$ cat src/rtl/btn_arb_pkg.sv
// Shared defaults, width helpers and grant FSM state type for the button event arbiter.
package btn_arb_pkg;

    localparam int unsigned NUM_BTN_DEF = 4;
    localparam int unsigned HOLDOFF_DEF = 16;

    // Index width for a given button count, never narrower than one bit.
    function automatic int unsigned id_w(input int unsigned n);
        return (n > 1) ? int'($clog2(n)) : 1;
    endfunction

    // Holdoff counter width able to hold the value h.
    function automatic int unsigned cnt_w(input int unsigned h);
        return (h > 0) ? int'($clog2(h + 1)) : 1;
    endfunction

    typedef enum logic {
        IDLE    = 1'b0,
        PRESENT = 1'b1
    } arb_state_e;

endpackage

$ cat src/rtl/btn_press_det.sv
// Per-button front end: synchronizer, history flop, falling-edge detect and holdoff.
// o_press_c is a single-cycle strobe for each accepted press.
module btn_press_det
    import btn_arb_pkg::*;
#(
    parameter int unsigned HOLDOFF = HOLDOFF_DEF
) (
    input  logic clk,
    input  logic rst,
    input  logic i_btn_n,
    output logic o_press_c
);

    localparam int unsigned CNT_W = cnt_w(HOLDOFF);

    logic             r_s1;
    logic             r_s2;
    logic             r_s3;
    logic [CNT_W-1:0] r_holdoff;
    logic             w_fall;

    // Released-to-pressed transition seen on the synchronized level.
    assign w_fall    = r_s3 & ~r_s2;
    assign o_press_c = w_fall && (r_holdoff == '0);

    always_ff @(posedge clk or posedge rst) begin
        if (rst) begin
            r_s1 <= 1'b1;
            r_s2 <= 1'b1;
            r_s3 <= 1'b1;
        end else begin
            r_s1 <= i_btn_n;
            r_s2 <= r_s1;
            r_s3 <= r_s2;
        end
    end

    always_ff @(posedge clk or posedge rst) begin
        if (rst) begin
            r_holdoff <= '0;
        end else if (o_press_c) begin
            r_holdoff <= CNT_W'(HOLDOFF);
        end else if (r_holdoff != '0) begin
            r_holdoff <= r_holdoff - CNT_W'(1);
        end
    end

endmodule

$ cat src/rtl/button_event_arbiter.sv
// Collects debounced button presses, arbitrates them round-robin and presents
// one event at a time on a valid/ready port with a sticky lost-press flag.
module button_event_arbiter
    import btn_arb_pkg::*;
#(
    parameter  int unsigned NUM_BTN = NUM_BTN_DEF,
    parameter  int unsigned HOLDOFF = HOLDOFF_DEF,
    localparam int unsigned ID_W    = id_w(NUM_BTN)
) (
    input  logic               clk,
    input  logic               rst,
    input  logic [NUM_BTN-1:0] btn_n,
    output logic               ev_valid,
    input  logic               ev_ready,
    output logic [ID_W-1:0]    ev_id,
    output logic               ev_overflow,
    input  logic               clr_ovf
);

    arb_state_e         r_state;
    arb_state_e         w_state_nxt;
    logic [NUM_BTN-1:0] r_pending;
    logic [NUM_BTN-1:0] w_pending_nxt;
    logic [ID_W-1:0]    r_rr_ptr;
    logic [ID_W-1:0]    r_ev_id;
    logic               r_ovf;
    logic [NUM_BTN-1:0] w_press;
    logic [NUM_BTN-1:0] w_grant_vec;
    logic [ID_W-1:0]    w_grant_idx;
    logic               w_found;
    logic               w_load;
    logic               w_ovf_set;

    // (base + off) mod NUM_BTN, valid for base < NUM_BTN and off <= NUM_BTN.
    function automatic logic [ID_W-1:0] wrap_idx(input int unsigned base, input int unsigned off);
        int unsigned s;
        s = base + off;
        if (s >= NUM_BTN) begin
            s = s - NUM_BTN;
        end
        return ID_W'(s);
    endfunction

    for (genvar g = 0; g < NUM_BTN; g++) begin : g_det
        btn_press_det #(
            .HOLDOFF (HOLDOFF)
        ) u_det (
            .clk       (clk),
            .rst       (rst),
            .i_btn_n   (btn_n[g]),
            .o_press_c (w_press[g])
        );
    end

    // Round-robin search: first pending index at or after r_rr_ptr, wrapping.
    always_comb begin
        w_found     = 1'b0;
        w_grant_idx = '0;
        for (int unsigned k = 0; k < NUM_BTN; k++) begin
            if (!w_found && r_pending[wrap_idx(32'(r_rr_ptr), k)]) begin
                w_found     = 1'b1;
                w_grant_idx = wrap_idx(32'(r_rr_ptr), k);
            end
        end
    end

    assign w_load        = ((r_state == IDLE) || ev_ready) && w_found;
    assign w_grant_vec   = w_load ? (NUM_BTN'(1) << w_grant_idx) : '0;
    assign w_pending_nxt = (r_pending & ~w_grant_vec) | w_press;
    // A press on a button still waiting (and not leaving this cycle) is lost.
    assign w_ovf_set     = |(w_press & r_pending & ~w_grant_vec);

    always_comb begin
        w_state_nxt = r_state;
        case (r_state)
            IDLE: begin
                if (w_load) begin
                    w_state_nxt = PRESENT;
                end
            end
            PRESENT: begin
                if (ev_ready && !w_found) begin
                    w_state_nxt = IDLE;
                end
            end
            default: begin
                w_state_nxt = IDLE;
            end
        endcase
    end

    always_ff @(posedge clk or posedge rst) begin
        if (rst) begin
            r_state   <= IDLE;
            r_ev_id   <= '0;
            r_rr_ptr  <= '0;
            r_pending <= '0;
            r_ovf     <= 1'b0;
        end else begin
            r_state   <= w_state_nxt;
            r_pending <= w_pending_nxt;
            if (w_load) begin
                r_ev_id  <= w_grant_idx;
                r_rr_ptr <= wrap_idx(32'(w_grant_idx), 1);
            end
            if (w_ovf_set) begin
                r_ovf <= 1'b1;
            end else if (clr_ovf) begin
                r_ovf <= 1'b0;
            end
        end
    end

    assign ev_valid    = (r_state == PRESENT);
    assign ev_id       = r_ev_id;
    assign ev_overflow = r_ovf;

endmodule

$ cat config.mk
export PLATFORM = ihp-sg13g2
export DESIGN_NAME = button_event_arbiter
export DESIGN_NICKNAME = d
export VERILOG_FILES = /design/src/rtl/btn_arb_pkg.sv /design/src/rtl/btn_press_det.sv /design/src/rtl/button_event_arbiter.sv
export SDC_FILE = /design/constraint.sdc
export NUM_CORES = 1
export LEC_CHECK = 0
export BUFFER_PORTS_ARGS = -buffer_cell sg13g2_buf_2
export CORE_ASPECT_RATIO = 0.6
export CORE_MARGIN = 22
export CORE_UTILIZATION = 25
export DETAILED_ROUTE_END_ITERATION = 8
export HOLD_SLACK_MARGIN = 0.08
export PLACE_DENSITY = 0.47
export SYNTH_ARGS = -nofsm -noshare
export SYNTH_HDL_FRONTEND = slang
export SYNTH_SLANG_ARGS = --single-unit
$ cat constraint.sdc
create_clock -name clk -period 1.6 [get_ports clk]
set_input_delay 0.4 -clock clk [delete_from_list [all_inputs] [get_ports clk]]
set_output_delay 0.4 -clock clk [all_outputs]
set_load 0.01 [all_outputs]
Word level (Yosys, flattened, before mapping)

Cells that the tools add are included.

Register bits after elaboration: 42
Input port bits: 8
Output and inout port bits: 4

Add/sub/neg operators: 13
$lt $le $gt $ge: 9
Shifts and indexed selects: 1
Muxes and demuxes: 35
Bitwise gates (word level): 14
Reduce and logical (&&, ||, !) cells: 28

Operator list:

| operator              | count |
|---|---|
| $mux W5               | 8 |
| $logic_not A5 Y1      | 4 |
| $reduce_bool A5 Y1    | 4 |
| $sub A5 B1 Y5 const B | 4 |
| $mux W2               | 9 |
| $and A4 B4 Y4         | 3 |
| $ge A3 B3 Y1 const B  | 4 |
| $lt A2 B3 Y1 const B  | 4 |
| $mux W1               | 12 |
| $reduce_bool A2 Y1    | 5 |
| $sub A2 B1 Y2 const B | 5 |
| $logic_and A1 B1 Y1   | 9 |
| $bmux W1 S2           | 4 |
| $add A2 B1 Y3 const B | 2 |
| $add A2 B2 Y3 const B | 2 |
| $not A1 Y1            | 5 |
| $and A1 B1 Y1         | 4 |
| $logic_not A1 Y1      | 4 |
| $mux W4               | 1 |
| $not A4 Y4            | 1 |
| $or A4 B4 Y4          | 1 |
| $reduce_or A4 Y1      | 1 |
| $shl A1 B2 Y4 const A | 1 |
| $ge A2 B3 Y1 const B  | 1 |
| 2 further kinds       | 2 |

Depth between registers and ports, before layout

Gate-level depths: netlist of run 1.

Word-level depth: 20
Depth in mapped cells: 5
Depth with buffers taken out: 5

By module

From an unflattened synthesis of run 1, not the netlist that was laid out.

Cells, all modules: 167
Area, all modules: 3255.0 µm²

By module, submodules not included:

| module               | instances | cells an instance | area an instance (µm²) | sequential area each (µm²) |
|---|---|---|---|---|
| btn_press_det        | 4         | 26                | 569.7                  | 391.9 |
| button_event_arbiter | 1         | 63                | 976.1                  | 489.9 |

Least setup slack after synthesis of run 1

OpenSTA, ideal clock, no wires.

Path kind: input-to-reg
From: input port ev_ready
To: register r_ovf (netlist: ev_overflow)
Setup time: 134 ps
Arrival time: 992 ps
Slack: 474 ps
Stages on the path: 5
Cell sequence: nor2b_1 -> nor2_1 -> nand3_1 -> o21ai_1 -> nand4_1

Word-level cells in the longest chain between the ends: 7
Elaborated cells on any way between the ends: 8

Ends and longest elaborated chain:

| item                                                 | line                        | text |
|---|---|---|
| start, declared                                      | button_event_arbiter.sv:14  | `input logic ev_ready,` |
| $logic_or A1 B1 Y1 *                                 | button_event_arbiter.sv:67  | `assign w_load = ((r_state == IDLE) \|\| ev_ready) && w_found;` |
| $logic_and A1 B1 Y1 *                                | button_event_arbiter.sv:67  |  |
| $mux W4 *                                            | button_event_arbiter.sv:68  | `assign w_grant_vec = w_load ? (NUM_BTN'(1) << w_grant_idx) : '0;` |
| $not A4 Y4 *                                         | button_event_arbiter.sv:71  | `assign w_ovf_set = \|(w_press & r_pending & ~w_grant_vec);` |
| $and A4 B4 Y4 *                                      | button_event_arbiter.sv:71  |  |
| $reduce_or A4 Y1 *                                   | button_event_arbiter.sv:71  |  |
| $mux W1 / $reduce_bool A2 Y1 (equally long branches) | -                           |  |
| end signal, assigned                                 | button_event_arbiter.sv:98  | `r_ovf <= 1'b0;` |
| end signal, assigned                                 | button_event_arbiter.sv:107 | `r_ovf <= 1'b1;` |
| end signal, assigned                                 | button_event_arbiter.sv:109 | `r_ovf <= 1'b0;` |
| end, declared                                        | button_event_arbiter.sv:26  | `logic r_ovf;` |

Every way passes the cells marked *; elsewhere a longest branch is shown, timed or not.
A chain may end at the register's enable or synchronous reset.

Worst setup path after layout of run 1

From: register r_pending[1]
To: register r_ovf (netlist: ev_overflow)

Word-level cells in the longest chain between the ends: 18
Elaborated cells on any way between the ends: 31

Ends and longest elaborated chain:

| item                                                        | line                                                   | text |
|---|---|---|
| start, declared                                             | button_event_arbiter.sv:22                             | `logic [NUM_BTN-1:0] r_pending;` |
| start signal, assigned                                      | button_event_arbiter.sv:101                            | `r_pending <= w_pending_nxt;` |
| $bmux W1 S2                                                 | button_event_arbiter.sv:60                             | `if (!w_found && r_pending[wrap_idx(32'(r_rr_ptr), k)]) begin` |
| $mux W1 (not written as such)                               | button_event_arbiter.sv:60                             |  |
| $mux W1                                                     | button_event_arbiter.sv:60                             |  |
| $logic_not A1 Y1                                            | button_event_arbiter.sv:60                             |  |
| $logic_and A1 B1 Y1                                         | button_event_arbiter.sv:60                             |  |
| $mux W1                                                     | button_event_arbiter.sv:60                             |  |
| $logic_not A1 Y1                                            | button_event_arbiter.sv:60                             |  |
| $logic_and A1 B1 Y1                                         | button_event_arbiter.sv:60                             |  |
| [... 2 more ...]                                            | -                                                      |  |
| $logic_and A1 B1 Y1                                         | button_event_arbiter.sv:60                             |  |
| $mux W2 / $mux W1 (equally long branches)                   | button_event_arbiter.sv:60                             |  |
| $shl A1 B2 Y4 / $logic_and A1 B1 Y1 (equally long branches) | button_event_arbiter.sv:68, button_event_arbiter.sv:67 |  |
| $mux W4                                                     | button_event_arbiter.sv:68                             |  |
| $not A4 Y4                                                  | button_event_arbiter.sv:71                             |  |
| $and A4 B4 Y4 *                                             | button_event_arbiter.sv:71                             |  |
| $reduce_or A4 Y1 *                                          | button_event_arbiter.sv:71                             |  |
| $mux W1 / $reduce_bool A2 Y1 (equally long branches)        | -                                                      |  |

Every way passes the cells marked *; elsewhere a longest branch is shown, timed or not. The select of a mux whose other input is x is not followed.

==> qor.log, run 1 <==
INFO  synth          netlist_top_cells_count=sg13g2_dfrbpq_1 (42), sg13g2_inv_1 (19), sg13g2_o21ai_1 (19)
INFO  synth          ys_seq_area_share=66.6%
INFO  timing         slew-limit-headroom=88.2%
INFO  timing         final-setup-viol-count=0
INFO  routing        drc=0
INFO  routing        drt-vias-per-instance=5.88
INFO  power_and_ir_drop power.density=977nW/um^2
INFO  grt            gr_util_metal2=4.68%
INFO  grt            number_of_global_route_vias_before_repair=1190
INFO  power_and_ir_drop maximum_vdd_drop=4750uV
INFO  finish         area.sequential=2060um^2
INFO  cts            post_cts.repair.setup_buffers=0
INFO  power_and_ir_drop combinational_cell_fraction_of_total_power=19.8%
INFO  run            cap_violations=0
INFO  floorplanning  placement_rows=22
INFO  timing         pins_over_their_fanout_limit=0
INFO  floorplanning  initial_utilization=26.0%
INFO  power_and_ir_drop p_sw=803uW
INFO  finish         finalNetCount=194
INFO  synth          yosys_register_bits=42
INFO  setup_path     worst_ep_required_time=1.63ns
INFO  timing         timing.setup.tns=0ns
INFO  synth          netlist_area=3090um^2
INFO  placement      port-buffer-count=11
INFO  placement      placedCellCount=175
INFO  synth          synth-warning-count=1
INFO  floorplanning  tap-cell-count=0
INFO  cts            cts.root.buffer_cell=sg13g2_buf_8
INFO  finish         num-fill-cells=793
INFO  synth          syn-num-nets=162
INFO  cts            clock_path_buffers=2
INFO  synth          synthMostInstantiatedCell=sg13g2_dfrbpq_1
INFO  grt            grt_most_used_layer=Metal3
INFO  power_and_ir_drop power_frac_seq=59.9%
INFO  routing        first_pass_iters=4
INFO  setup_path     kind_of_capture_point_of_the_worst_setup_path=register
INFO  cts            cts-buffers-inserted=9
INFO  routing        routed-wl-metal3=2.38mm
INFO  power_and_ir_drop p_leak=0.540uW
INFO  routing        route.metal4.wl=0um
INFO  finish         insertedDiodeCount=0
INFO  floorplanning  io-pin-count=12
INFO  setup_path     cp_data_arrival_time=1.21ns
INFO  cts            clk-insertion-delay-late=0.17ns
INFO  finish         final-instance-count-excl-fill=190
INFO  cts            tritoncts_clock_tree=built
INFO  synth          post_synthesis_cell_type_with_the_largest_combined_area=sg13g2_dfrbpq_1
INFO  finish         stdcell_area=3510um^2
INFO  finish         multi_input_gate_area_in_the_final_layout=929um^2
INFO  routing        route.vias.total=1118
INFO  routing        drt-total-wl=4.31mm
INFO  floorplanning  die_area=24400um^2
INFO  finish         post_route_cells_drive_above_1_share=12.6%
INFO  setup_path     cp_max_fo=6
INFO  timing         layout_skew=0.00217ns
INFO  power_and_ir_drop switching_fraction_of_total_power=23.4%
INFO  synth          postSynthAreaPerCell=20.1um^2
INFO  floorplanning  coreArea=11900um^2
INFO  hold_path      worstHoldPathType=reg2reg
INFO  timing         slew_limit_fails=0
INFO  routing        drc_violation_total_after_the_first_tritonroute_iteration=32
INFO  grt            grt_pass1_wl=6.82mm
INFO  finish         syn2layout_area_growth=13.7%
INFO  outcome        status=finished, final reports clean
INFO  grt            groute.layer.metal4.usage=0%
INFO  timing         finalHoldViolCount=0
INFO  cts            clkTransAtPathRegs=0.03ns
INFO  timing         finalHoldWorstSlack=0.192ns
INFO  routing        routedWlPerCell=22.7um
INFO  placement      placement.cell_area=3270um^2
INFO  setup_path     crit_type=reg2reg
INFO  routing        routedLengthmetal2=1.93mm
INFO  timing         worst_pin_slew=0.295ns
INFO  floorplanning  chipHeight=130um
INFO  cts            cts.htree.levels=3
INFO  placement      place_congestion=0.486
INFO  power_and_ir_drop p_clk_share=20.3%
INFO  grt            grt_remaining_overflow=0
INFO  placement      hpwl=3.16mm
INFO  floorplanning  floorplan.die.width=188um
INFO  routing        ant_nets=0
INFO  timing         period_share=73.5%
INFO  synth          gate_count_of_the_mapped_netlist=154
INFO  setup_path     setup.worst_path.start_class=register
INFO  grt            global_route.usage.total=2.50%
INFO  synth          netlist.area_leader.share=66.6%
INFO  grt            grt_start_max_net_pins=9
INFO  timing         grt_setup_unrepaired=false
INFO  synth          dominantRegCellSynth=sg13g2_dfrbpq_1
INFO  cts            cts_resized=0
INFO  grt            global_route.usage.metal3=5.22%
INFO  cts            clock_sink_count=42
INFO  timing         timing.final.crit_period=1.18ns
INFO  synth          synth_top_cells_by_area=sg13g2_dfrbpq_1 (67%), sg13g2_o21ai_1 (5.6%), sg13g2_nand2b_1 (3.8%), sg13g2_inv_1 (3.3%), sg13g2_nor2_1 (2.6%)
INFO  synth          netlist-cell-type-count=23
INFO  power_and_ir_drop cell_internal_pwr=2630uW
INFO  cts            cts.hold.buffers_added=0
INFO  grt            antenna_violations_before_repair=0
INFO  timing         fmax=0.851GHz
-- power groups by stage --
stage / Combinational [uW] / Sequential [uW] / Clock, uW
2_1_floorplan: 518 / 2030 / 0
6_report: 678 / 2060 / 697
3_5_place_dp: 678 / 2070 / 0
3_3_place_gp: 689 / 2070 / 0
4_1_cts: 686 / 2060 / 726
5_1_grt: 764 / 2090 / 755
-- metrics by stage --
step,worst slack (ns),utilization (%),power (uW)
global route,0.349,29.5,3610
CTS,0.436,29.5,3470
global placement,0.411,27.5,2760
finish,0.425,29.5,3430
floorplan,0.260,-,2550
detailed placement,0.407,27.5,2750
-- cell families (layout without fill, tap and decap cells) --
logic type | Yosys count | count (layout) | share of synthesized area (%)
simple gates | 57 | 57 | 17.1
buf+inv | 19 | 55 | 3.35
xor+xnor | 5 | 5 | 2.35
compound gates | 29 | 29 | 9.40
flops | 42 | 42 | 66.6
mux | 2 | 2 | 1.17
-- critical path: stages (launching register included) --
cell             delay (ns)
sg13g2_dfrbpq_1        0.24
sg13g2_or2_2           0.12
sg13g2_nand4_1         0.16
sg13g2_a21o_2          0.23
sg13g2_a221oi_1        0.16
sg13g2_nand4_1         0.13
-- registers in the layout, summed over array words and instances, names as in the netlist --
register,count
r_rr_ptr,2
ev_valid,1
g_det.u_det.r_s3,4
ev_overflow,1
g_det.u_det.r_s1,4
g_det.u_det.r_holdoff,20
ev_id,2
g_det.u_det.r_s2,4
r_pending,4
-- path summary, 6_finish.rpt --
kind / endpoint / slack, ns / cells after the start / startpoint
max in group asynchronous: g_det[0].u_det.r_holdoff[0]$_DFFE_PP0P_ / 0.66 / 4 / rst
hold reg to reg: g_det[1].u_det.r_s2$_DFF_PP1_ / 0.19 / 0 / g_det[1].u_det.r_s1$_DFF_PP1_
hold / removal: g_det[1].u_det.r_s2$_DFF_PP1_ / 0.19 / 0 / g_det[1].u_det.r_s1$_DFF_PP1_
setup reg to reg: ev_overflow$_DFFE_PP0P_ / 0.42 / 5 / r_pending[1]$_DFF_PP0_
setup / recovery: ev_overflow$_DFFE_PP0P_ / 0.42 / 5 / r_pending[1]$_DFF_PP0_
min in group asynchronous: g_det[1].u_det.r_holdoff[1]$_DFFE_PP0P_ / 0.55 / 2 / rst
-- layout make-up --
class                      instances  share of cell area, %
clock buffer                       9                   6.04
clock inverter                     6                  0.929
inverter                          19                   2.94
multi-input combinational         93                   26.4
sequential                        42                   58.5
timing repair buffer              21                   5.11
-- cells in the final DEF (no fill, tap or decap) --
cell type        Yosys  routed
sg13g2_dfrbpq_1     42      42
sg13g2_inv_1        19      25
sg13g2_o21ai_1      19      19
sg13g2_nand2b_1     13      13
sg13g2_nor2_1       11      11
sg13g2_buf_2         0      11
sg13g2_buf_8         0       9
sg13g2_buf_1         0       9
sg13g2_nor4_1        6       6
sg13g2_nand2_1       6       6
sg13g2_a21oi_1       4       4
sg13g2_nand4_1       4       4
sg13g2_xor2_1        4       4
sg13g2_or4_1         3       3
sg13g2_a21o_1        3       3
sg13g2_nor2b_1       3       3
sg13g2_and2_1        3       3
sg13g2_nor3_1        3       3
sg13g2_a221oi_1      2       2
sg13g2_or2_1         2       2
sg13g2_mux2_1        2       2
sg13g2_or2_2         1       1
sg13g2_nand3_1       1       1
sg13g2_nor3_2        1       1
sg13g2_a21o_2        1       1
sg13g2_xnor2_1       1       1
sg13g2_buf_4         0       1
-- layer usage --
metal / vias to the layer above / share of wire, %
Metal1: 623 / -
Metal5: - / 0
Metal3: 0 / 55
Metal2: 495 / 45
Metal4: 0 / 0
Note: power is estimated with default switching activity, not from simulation.
==> run 2, diff against run 1 <==
==> constraint.sdc (replaced) <==
create_clock -name clk -period 1.15 [get_ports clk]
set_input_delay 0.2875 -clock clk [delete_from_list [all_inputs] [get_ports clk]]
set_output_delay 0.2875 -clock clk [all_outputs]
set_load 0.01 [all_outputs]
==> run 2 against run 1 <==
Die area unchanged; via count is 5.3% higher; highest routed layer is now Metal4; register-to-register slack got worse by 0.35 ns; sequential power up 40%.
==> qor.log, run 2 (same netlist as run 1, synthesis figures left out) <==
INFO  outcome        status=finished, final reports clean
INFO  setup_path     path_cells=or2_2, nand4_1, a21o_2, buf_1, o21ai_1, nand2_1
INFO  finish         num-fill-cells=782 [-1.4%]
INFO  placement      placement.cell_area=3310um^2 [+1.3%]
INFO  grt            number_of_global_route_vias_before_repair=1232 [+3.5%]
INFO  routing        routed-wl-metal3=2.54mm [+6.7%]
INFO  setup_path     cp_data_arrival_time=1.13ns [-0.08 ns]
INFO  cts            cts.htree.levels=3 [unchanged]
INFO  cts            clkTransAtPathRegs=0.03ns [about the same]
INFO  floorplanning  die_area=24400um^2 [unchanged]
INFO  finish         stdcell_area=3610um^2 [+2.8%]
INFO  timing         period_share=93.4% [+20 points]
INFO  setup_path     kind_of_capture_point_of_the_worst_setup_path=register
INFO  routing        route.metal4.wl=6um [+6 um]
INFO  power_and_ir_drop power.density=1350nW/um^2 [+38%]
INFO  routing        route.vias.total=1177 [+5.3%]
INFO  routing        first_pass_iters=4 [unchanged]
INFO  floorplanning  floorplan.die.width=188um [unchanged]
INFO  timing         pins_over_their_fanout_limit=0 [unchanged]
INFO  routing        drt-total-wl=4.48mm [+3.9%]
INFO  cts            tritoncts_clock_tree=built
INFO  routing        routedWlPerCell=22.2um [-2.3%]
INFO  floorplanning  io-pin-count=12 [unchanged]
INFO  power_and_ir_drop cell_internal_pwr=3740uW [+42%]
INFO  finish         post_route_cells_drive_above_1_share=15.8% [+3.2 points]
INFO  routing        routedLengthmetal2=1.93mm [+0.10%]
INFO  cts            cts.root.buffer_cell=sg13g2_buf_8
INFO  timing         slew_limit_fails=0 [unchanged]
INFO  timing         fmax=0.931GHz [+9.4%]
INFO  power_and_ir_drop p_clk_share=20.0% [-0.3 points]
INFO  hold_path      worstHoldPathType=reg2reg
INFO  power_and_ir_drop maximum_vdd_drop=10300uV [+120%]
INFO  setup_path     crit_type=reg2reg
INFO  floorplanning  chipHeight=130um [unchanged]
INFO  timing         timing.setup.tns=0ns [unchanged]
INFO  power_and_ir_drop total_power=4890uW [+42%]
INFO  setup_path     max_stage_delay=0.21ns [-0.03 ns]
INFO  cts            cts-buffers-inserted=9 [unchanged]
INFO  power_and_ir_drop switching_fraction_of_total_power=23.5% [+0.099 points]
INFO  finish         fin_util=30.4% [+0.82 points]
INFO  finish         most-common-layout-cells=sg13g2_dfrbpq_1 (37), sg13g2_inv_1 (24), sg13g2_buf_1 (20)
INFO  timing         final-setup-viol-count=0 [unchanged]
INFO  placement      port-buffer-count=11 [unchanged]
INFO  floorplanning  initial_utilization=26.0% [unchanged]
INFO  placement      place_congestion=0.490 [+0.84%]
INFO  finish         syn2layout_area_growth=16.9%
INFO  cts            clock_path_buffers=2 [unchanged]
INFO  finish         layout.cells.most_common=sg13g2_dfrbpq_1
INFO  timing         timing.final.crit_period=1.07ns [-0.101 ns]
INFO  cts            cts.hold.buffers_added=0 [unchanged]
INFO  setup_path     timing.critical_path.max_delay_family=simple AND/OR/NAND/NOR gates
INFO  floorplanning  coreArea=11900um^2 [unchanged]
INFO  floorplanning  placement_rows=22 [unchanged]
INFO  timing         worst_pin_slew=0.253ns [-0.0424 ns]
INFO  finish         largest_register_ffs=20 [unchanged]
INFO  run            cap_violations=0 [unchanged]
INFO  setup_path     worst_ep_required_time=1.20ns [-0.43 ns]
INFO  routing        drc_violation_total_after_the_first_tritonroute_iteration=13 [-59%]
INFO  routing        drc=0 [unchanged]
INFO  grt            antenna_violations_before_repair=0 [unchanged]
INFO  timing         layout_skew=0.00293ns [+0.000764 ns]
INFO  setup_path     critPathBufInv=1 [+1]
INFO  power_and_ir_drop combinational_cell_fraction_of_total_power=21.0% [+1.2 points]
INFO  grt            grt_remaining_overflow=0 [unchanged]
INFO  routing        ant_nets=0 [unchanged]
INFO  finish         finalNetCount=206 [+6.2%]
INFO  cts            clock_sink_count=42 [unchanged]
INFO  cts            clk-insertion-delay-late=0.17ns [about the same]
INFO  power_and_ir_drop p_leak=0.536uW [-0.79%]
INFO  power_and_ir_drop p_sw=1150uW [+43%]
INFO  power_and_ir_drop power_frac_seq=59.0% [-0.9 points]
INFO  placement      hpwl=3.20mm [+1.2%]
INFO  grt            grt_pass1_wl=7.19mm [+5.5%]
INFO  setup_path     cp_max_fo=6 [unchanged]
INFO  finish         insertedDiodeCount=0 [unchanged]
INFO  setup_path     setup.worst_path.start_class=register
INFO  timing         slew-limit-headroom=89.9% [+1.7 points]
INFO  setup_path     critPathSlowestCell=sg13g2_dfrbpq_2
INFO  grt            grt_start_max_net_pins=9 [unchanged]
INFO  timing         finalHoldViolCount=0 [unchanged]
INFO  routing        drt-vias-per-instance=5.83 [-0.98%]
INFO  floorplanning  tap-cell-count=0 [unchanged]
INFO  timing         finalHoldWorstSlack=0.192ns [+0.000649 ns]
INFO  grt            global_route.usage.total=2.63% [+0.13 points]
INFO  finish         max_flop_register=g_det.u_det.r_holdoff
## run 2: changes by cell type in the layout (fill, tap and decap cells not counted)
cell | previous run | this run
sg13g2_buf_1 | 9 | 20
sg13g2_dfrbpq_1 | 42 | 37
sg13g2_dfrbpq_2 | 0 | 5
sg13g2_buf_2 | 11 | 13
sg13g2_buf_4 | 1 | 0
sg13g2_inv_1 | 25 | 24
sg13g2_inv_2 | 0 | 1
sg13g2_nor2_1 | 11 | 10
sg13g2_nor2_2 | 0 | 1
## run 2: final timing paths
path                       cells after the start  slack [ns]                                 endpoint                           from
setup / recovery                               6        0.08                   r_pending[1]$_DFF_PP0_         r_pending[3]$_DFF_PP0_
hold / removal                                 0        0.19            g_det[3].u_det.r_s2$_DFF_PP1_  g_det[3].u_det.r_s1$_DFF_PP1_
setup reg to reg                               6        0.08                   r_pending[1]$_DFF_PP0_         r_pending[3]$_DFF_PP0_
hold reg to reg                                0        0.19            g_det[3].u_det.r_s2$_DFF_PP1_  g_det[3].u_det.r_s1$_DFF_PP1_
max in group asynchronous                      3        0.45  g_det[0].u_det.r_holdoff[2]$_DFFE_PP0P_                            rst
min in group asynchronous                      2        0.38            g_det[3].u_det.r_s1$_DFF_PP1_                            rst
## run 2: power groups by stage
stage / combinational [uW] / sequential (uW) / clock [uW]
after global routing: 1160 / 2930 / 1070
final: 1030 / 2880 / 976
after CTS: 985 / 2870 / 1010
after floorplan: 720 / 2830 / 0
after detailed placement: 981 / 2880 / 0
after global placement: 998 / 2880 / 0
## run 2: routing by layer
layer | share of wire [%] | vias to the layer above | global-route usage (%)
Metal1 | - | 649 | -
Metal2 | 43 | 526 | 4.78
Metal3 | 57 | 2 | 5.61
Metal4 | 0.13 | 0 | 0
Metal5 | 0 | - | 0
## run 2: worst register-to-register path, stage by stage, from the launching register on
cell and delay (ns):
sg13g2_dfrbpq_2 0.21, sg13g2_or2_2 0.10, sg13g2_nand4_1 0.16, sg13g2_a21o_2 0.21, sg13g2_buf_1 0.08, sg13g2_o21ai_1 0.12, sg13g2_nand2_1 0.07
## run 2: timing repair
action,CTS,global route
resized for setup,0,6
endpoints found under the setup margin,0,2
setup buffers,0,6
## run 2: area by class of cell
class / instances / area (um^2) / area share (%)
inverters: 19 / 105 / 2.91
multi-input cells: 93 / 933 / 25.8
clock inverters: 6 / 32.7 / 0.904
repair buffers: 33 / 263 / 7.28
clock buffers: 9 / 212 / 5.88
flip-flops and latches: 42 / 2070 / 57.2
## run 2: through the flow
step / setup slack (ns) / cells
6_report: 0.0758 / 202
3_5_place_dp: 0.00107 / 181
5_1_grt: -0.0127 / 202
3_3_place_gp: 0.0473 / 181
4_1_cts: 0.00577 / 196
2_1_floorplan: 0.131 / 154
==> run 3, diff against run 2 <==
--- a/config.mk
+++ b/config.mk
@@ -6,12 +6,15 @@
 export NUM_CORES = 1
 export LEC_CHECK = 0
 export BUFFER_PORTS_ARGS = -buffer_cell sg13g2_buf_2
+export CELL_PAD_IN_SITES_DETAIL_PLACEMENT = 0
+export CELL_PAD_IN_SITES_GLOBAL_PLACEMENT = 2
 export CORE_ASPECT_RATIO = 0.6
 export CORE_MARGIN = 22
 export CORE_UTILIZATION = 25
+export CTS_BUF_LIST = sg13g2_buf_4 sg13g2_buf_8 sg13g2_buf_16
 export DETAILED_ROUTE_END_ITERATION = 8
 export HOLD_SLACK_MARGIN = 0.08
-export PLACE_DENSITY = 0.47
+export PLACE_DENSITY_LB_ADDON = 0.1
 export SYNTH_ARGS = -nofsm -noshare
 export SYNTH_HDL_FRONTEND = slang
 export SYNTH_SLANG_ARGS = --single-unit
==> run 3 against run 2 <==
Power increased by 0.68%; largest power group unchanged; worst hold slack about the same; maximum frequency decreased by 1.1%.
==> qor.log, run 3 (same netlist as run 1, synthesis figures left out) <==
INFO  outcome        status=finished, final reports clean
INFO  placement      hpwl=3.36mm [+4.9%]
INFO  floorplanning  placement_rows=22 [unchanged]
INFO  routing        drc=0 [unchanged]
INFO  timing         pins_over_their_fanout_limit=0 [unchanged]
INFO  floorplanning  tap-cell-count=0 [unchanged]
INFO  placement      placement.cell_area=3350um^2 [+1.3%]
INFO  timing         finalHoldViolCount=0 [unchanged]
INFO  placement      place_congestion=0.480 [-2.1%]
INFO  routing        drt-vias-per-instance=5.97 [+2.5%]
INFO  power_and_ir_drop maximum_vdd_drop=9050uV [-12%]
INFO  run            cap_violations=0 [unchanged]
INFO  setup_path     timing.critical_path.max_delay_family=simple AND/OR/NAND/NOR gates
INFO  timing         slew-limit-headroom=88.5% [-1.4 points]
INFO  cts            tritoncts_clock_tree=built
INFO  cts            clkTransAtPathRegs=0.03ns [about the same]
INFO  grt            grt_remaining_overflow=0 [unchanged]
INFO  finish         post_route_cells_drive_above_1_share=15.3% [-0.57 points]
INFO  setup_path     critPathSlowestCell=sg13g2_dfrbpq_1
INFO  finish         stdcell_area=3650um^2 [+1.0%]
INFO  timing         grt_setup_unrepaired=true
INFO  cts            cts.htree.levels=3 [unchanged]
INFO  floorplanning  chipHeight=130um [unchanged]
INFO  finish         max_flop_register=g_det.u_det.r_holdoff
INFO  floorplanning  coreArea=11900um^2 [unchanged]
INFO  setup_path     cp_max_fo=7 [+1]
INFO  grt            antenna_violations_before_repair=0 [unchanged]
INFO  floorplanning  initial_utilization=26.0% [unchanged]
INFO  cts            cts.hold.buffers_added=0 [unchanged]
INFO  cts            cts-buffers-inserted=9 [unchanged]
INFO  timing         timing.final.crit_period=1.09ns [+0.0123 ns]
INFO  setup_path     path_cells=nor2b_1, a221oi_1, buf_1, or2_1, o21ai_1, nand4_1
INFO  timing         final-setup-viol-count=0 [unchanged]
INFO  finish         insertedDiodeCount=0 [unchanged]
INFO  cts            clock_sink_count=42 [unchanged]
INFO  routing        ant_nets=0 [unchanged]
INFO  setup_path     critPathBufInv=1 [unchanged]
INFO  power_and_ir_drop p_leak=0.536uW [about the same]
INFO  setup_path     cp_data_arrival_time=1.12ns [about the same]
INFO  finish         most-common-layout-cells=sg13g2_dfrbpq_1 (39), sg13g2_inv_1 (24), sg13g2_buf_1 (21)
INFO  finish         layout.cells.most_common=sg13g2_dfrbpq_1
INFO  routing        drc_violation_total_after_the_first_tritonroute_iteration=22 [+9]
INFO  timing         fmax=0.920GHz [-1.1%]
INFO  floorplanning  floorplan.die.width=188um [unchanged]
INFO  grt            global_route.usage.total=2.74% [+0.10 points]
INFO  placement      placedCellCount=185 [+2.2%]
INFO  cts            cts.root.buffer_cell=sg13g2_buf_8
INFO  placement      port-buffer-count=11 [unchanged]
INFO  grt            number_of_global_route_vias_before_repair=1305 [+5.9%]
INFO  timing         timing.setup.tns=0ns [unchanged]
INFO  routing        route.vias.total=1212 [+3.0%]
INFO  setup_path     kind_of_capture_point_of_the_worst_setup_path=register
INFO  setup_path     setup.worst_path.start_class=register
INFO  setup_path     max_stage_delay=0.24ns [+0.03 ns]
INFO  setup_path     crit_type=reg2reg
INFO  finish         syn2layout_area_growth=18.1%
INFO  setup_path     worst_ep_required_time=1.19ns [about the same]
INFO  timing         slew_limit_fails=0 [unchanged]
INFO  finish         largest_register_ffs=20 [unchanged]
INFO  cts            clk-insertion-delay-late=0.17ns [about the same]
INFO  cts            clock_path_buffers=2 [unchanged]
INFO  grt            grt_start_max_net_pins=9 [unchanged]
INFO  floorplanning  io-pin-count=12 [unchanged]
INFO  timing         finalHoldWorstSlack=0.193ns [+0.0000810 ns]
INFO  timing         layout_skew=0.00324ns [+0.000303 ns]
INFO  timing         period_share=94.5% [+1.1 points]
INFO  finish         finalNetCount=207 [+0.49%]
INFO  routing        first_pass_iters=4 [unchanged]
INFO  finish         final-instance-count-excl-fill=203 [+0.50%]
INFO  hold_path      worstHoldPathType=reg2reg
INFO  floorplanning  die_area=24400um^2 [unchanged]
INFO  timing         worst_pin_slew=0.288ns [+0.0350 ns]
INFO  routing        routedWlPerCell=22.7um [+2.3%]
INFO  grt            grt_pass1_wl=7.46mm [+3.7%]
INFO  routing        drt-total-wl=4.60mm [+2.8%]
INFO  power_and_ir_drop power.density=1350nW/um^2 [-0.32%]
==> run 3: cell count changes in the layout (fill, tap and decap cells not counted), sizes merged <==
| cell | change |
|---|---|
| buf | +1 |
==> run 3: area by class of cell <==
| cell class | instances | area [um^2] |
|---|---|---|
| clock buffers | 9 | 212 |
| clock inverters | 6 | 32.7 |
| inverters | 19 | 105 |
| flip-flops and latches | 42 | 2060 |
| multi-input cells | 93 | 951 |
| fillers | 771 | 8250 |
| repair buffers | 34 | 285 |
==> run 3: worst reg2reg max path: stages (launching register included) <==
cell and delay, ns:
sg13g2_dfrbpq_1 0.24, sg13g2_nor2b_1 0.13, sg13g2_a221oi_1 0.09, sg13g2_buf_1 0.10, sg13g2_or2_1 0.14, sg13g2_o21ai_1 0.12
sg13g2_nand4_1 0.13
==> run 3: path summary, 6_finish.rpt <==
| path | from | endpoint | slack [ns] | depth (start not counted) |
|---|---|---|---|---|
| setup / recovery | r_pending[2]$_DFF_PP0_ | ev_overflow$_DFFE_PP0P_ | 0.06 | 6 |
| hold / removal | g_det[3].u_det.r_s1$_DFF_PP1_ | g_det[3].u_det.r_s2$_DFF_PP1_ | 0.19 | 0 |
| setup reg to reg | r_pending[2]$_DFF_PP0_ | ev_overflow$_DFFE_PP0P_ | 0.06 | 6 |
| hold reg to reg | g_det[3].u_det.r_s1$_DFF_PP1_ | g_det[3].u_det.r_s2$_DFF_PP1_ | 0.19 | 0 |
| max in group asynchronous | rst | g_det[2].u_det.r_s2$_DFF_PP1_ | 0.49 | 4 |
| min in group asynchronous | rst | g_det[2].u_det.r_holdoff[4]$_DFFE_PP0P_ | 0.35 | 2 |
==> run 3: repair_timing <==
action,CTS,global route
endpoints found under the setup margin,1,1
gates resized for setup,0,5
setup buffers,1,2
pin swaps,0,4
==> run 3: power by group <==
group          internal [uW]  total [uW]  switching (uW)
Clock                    590         983             392
Sequential              2620        2860             245
Combinational            539        1070             535
==> run 3: metal layers <==
layer | wire length (um) | share of wire, % | track usage (%) | vias up
Metal1 | - | - | - | 653
Metal2 | 2190 | 48 | 5.72 | 553
Metal3 | 2400 | 52 | 5.25 | 6
Metal4 | 10 | 0.22 | 0 | 0
Metal5 | 0 | 0 | 0 | -
==> run 3: per-stage QoR <==
stage / util, % / setup WS [ns] / power (uW)
2_1_floorplan: - / 0.131 / 3550
6_report: 30.7 / 0.0635 / 4920
4_1_cts: 30.3 / 0.00958 / 4940
3_5_place_dp: 28.2 / 0.0207 / 3920
5_1_grt: 30.7 / -0.0128 / 5190
3_3_place_gp: 28.2 / 0.0530 / 3930
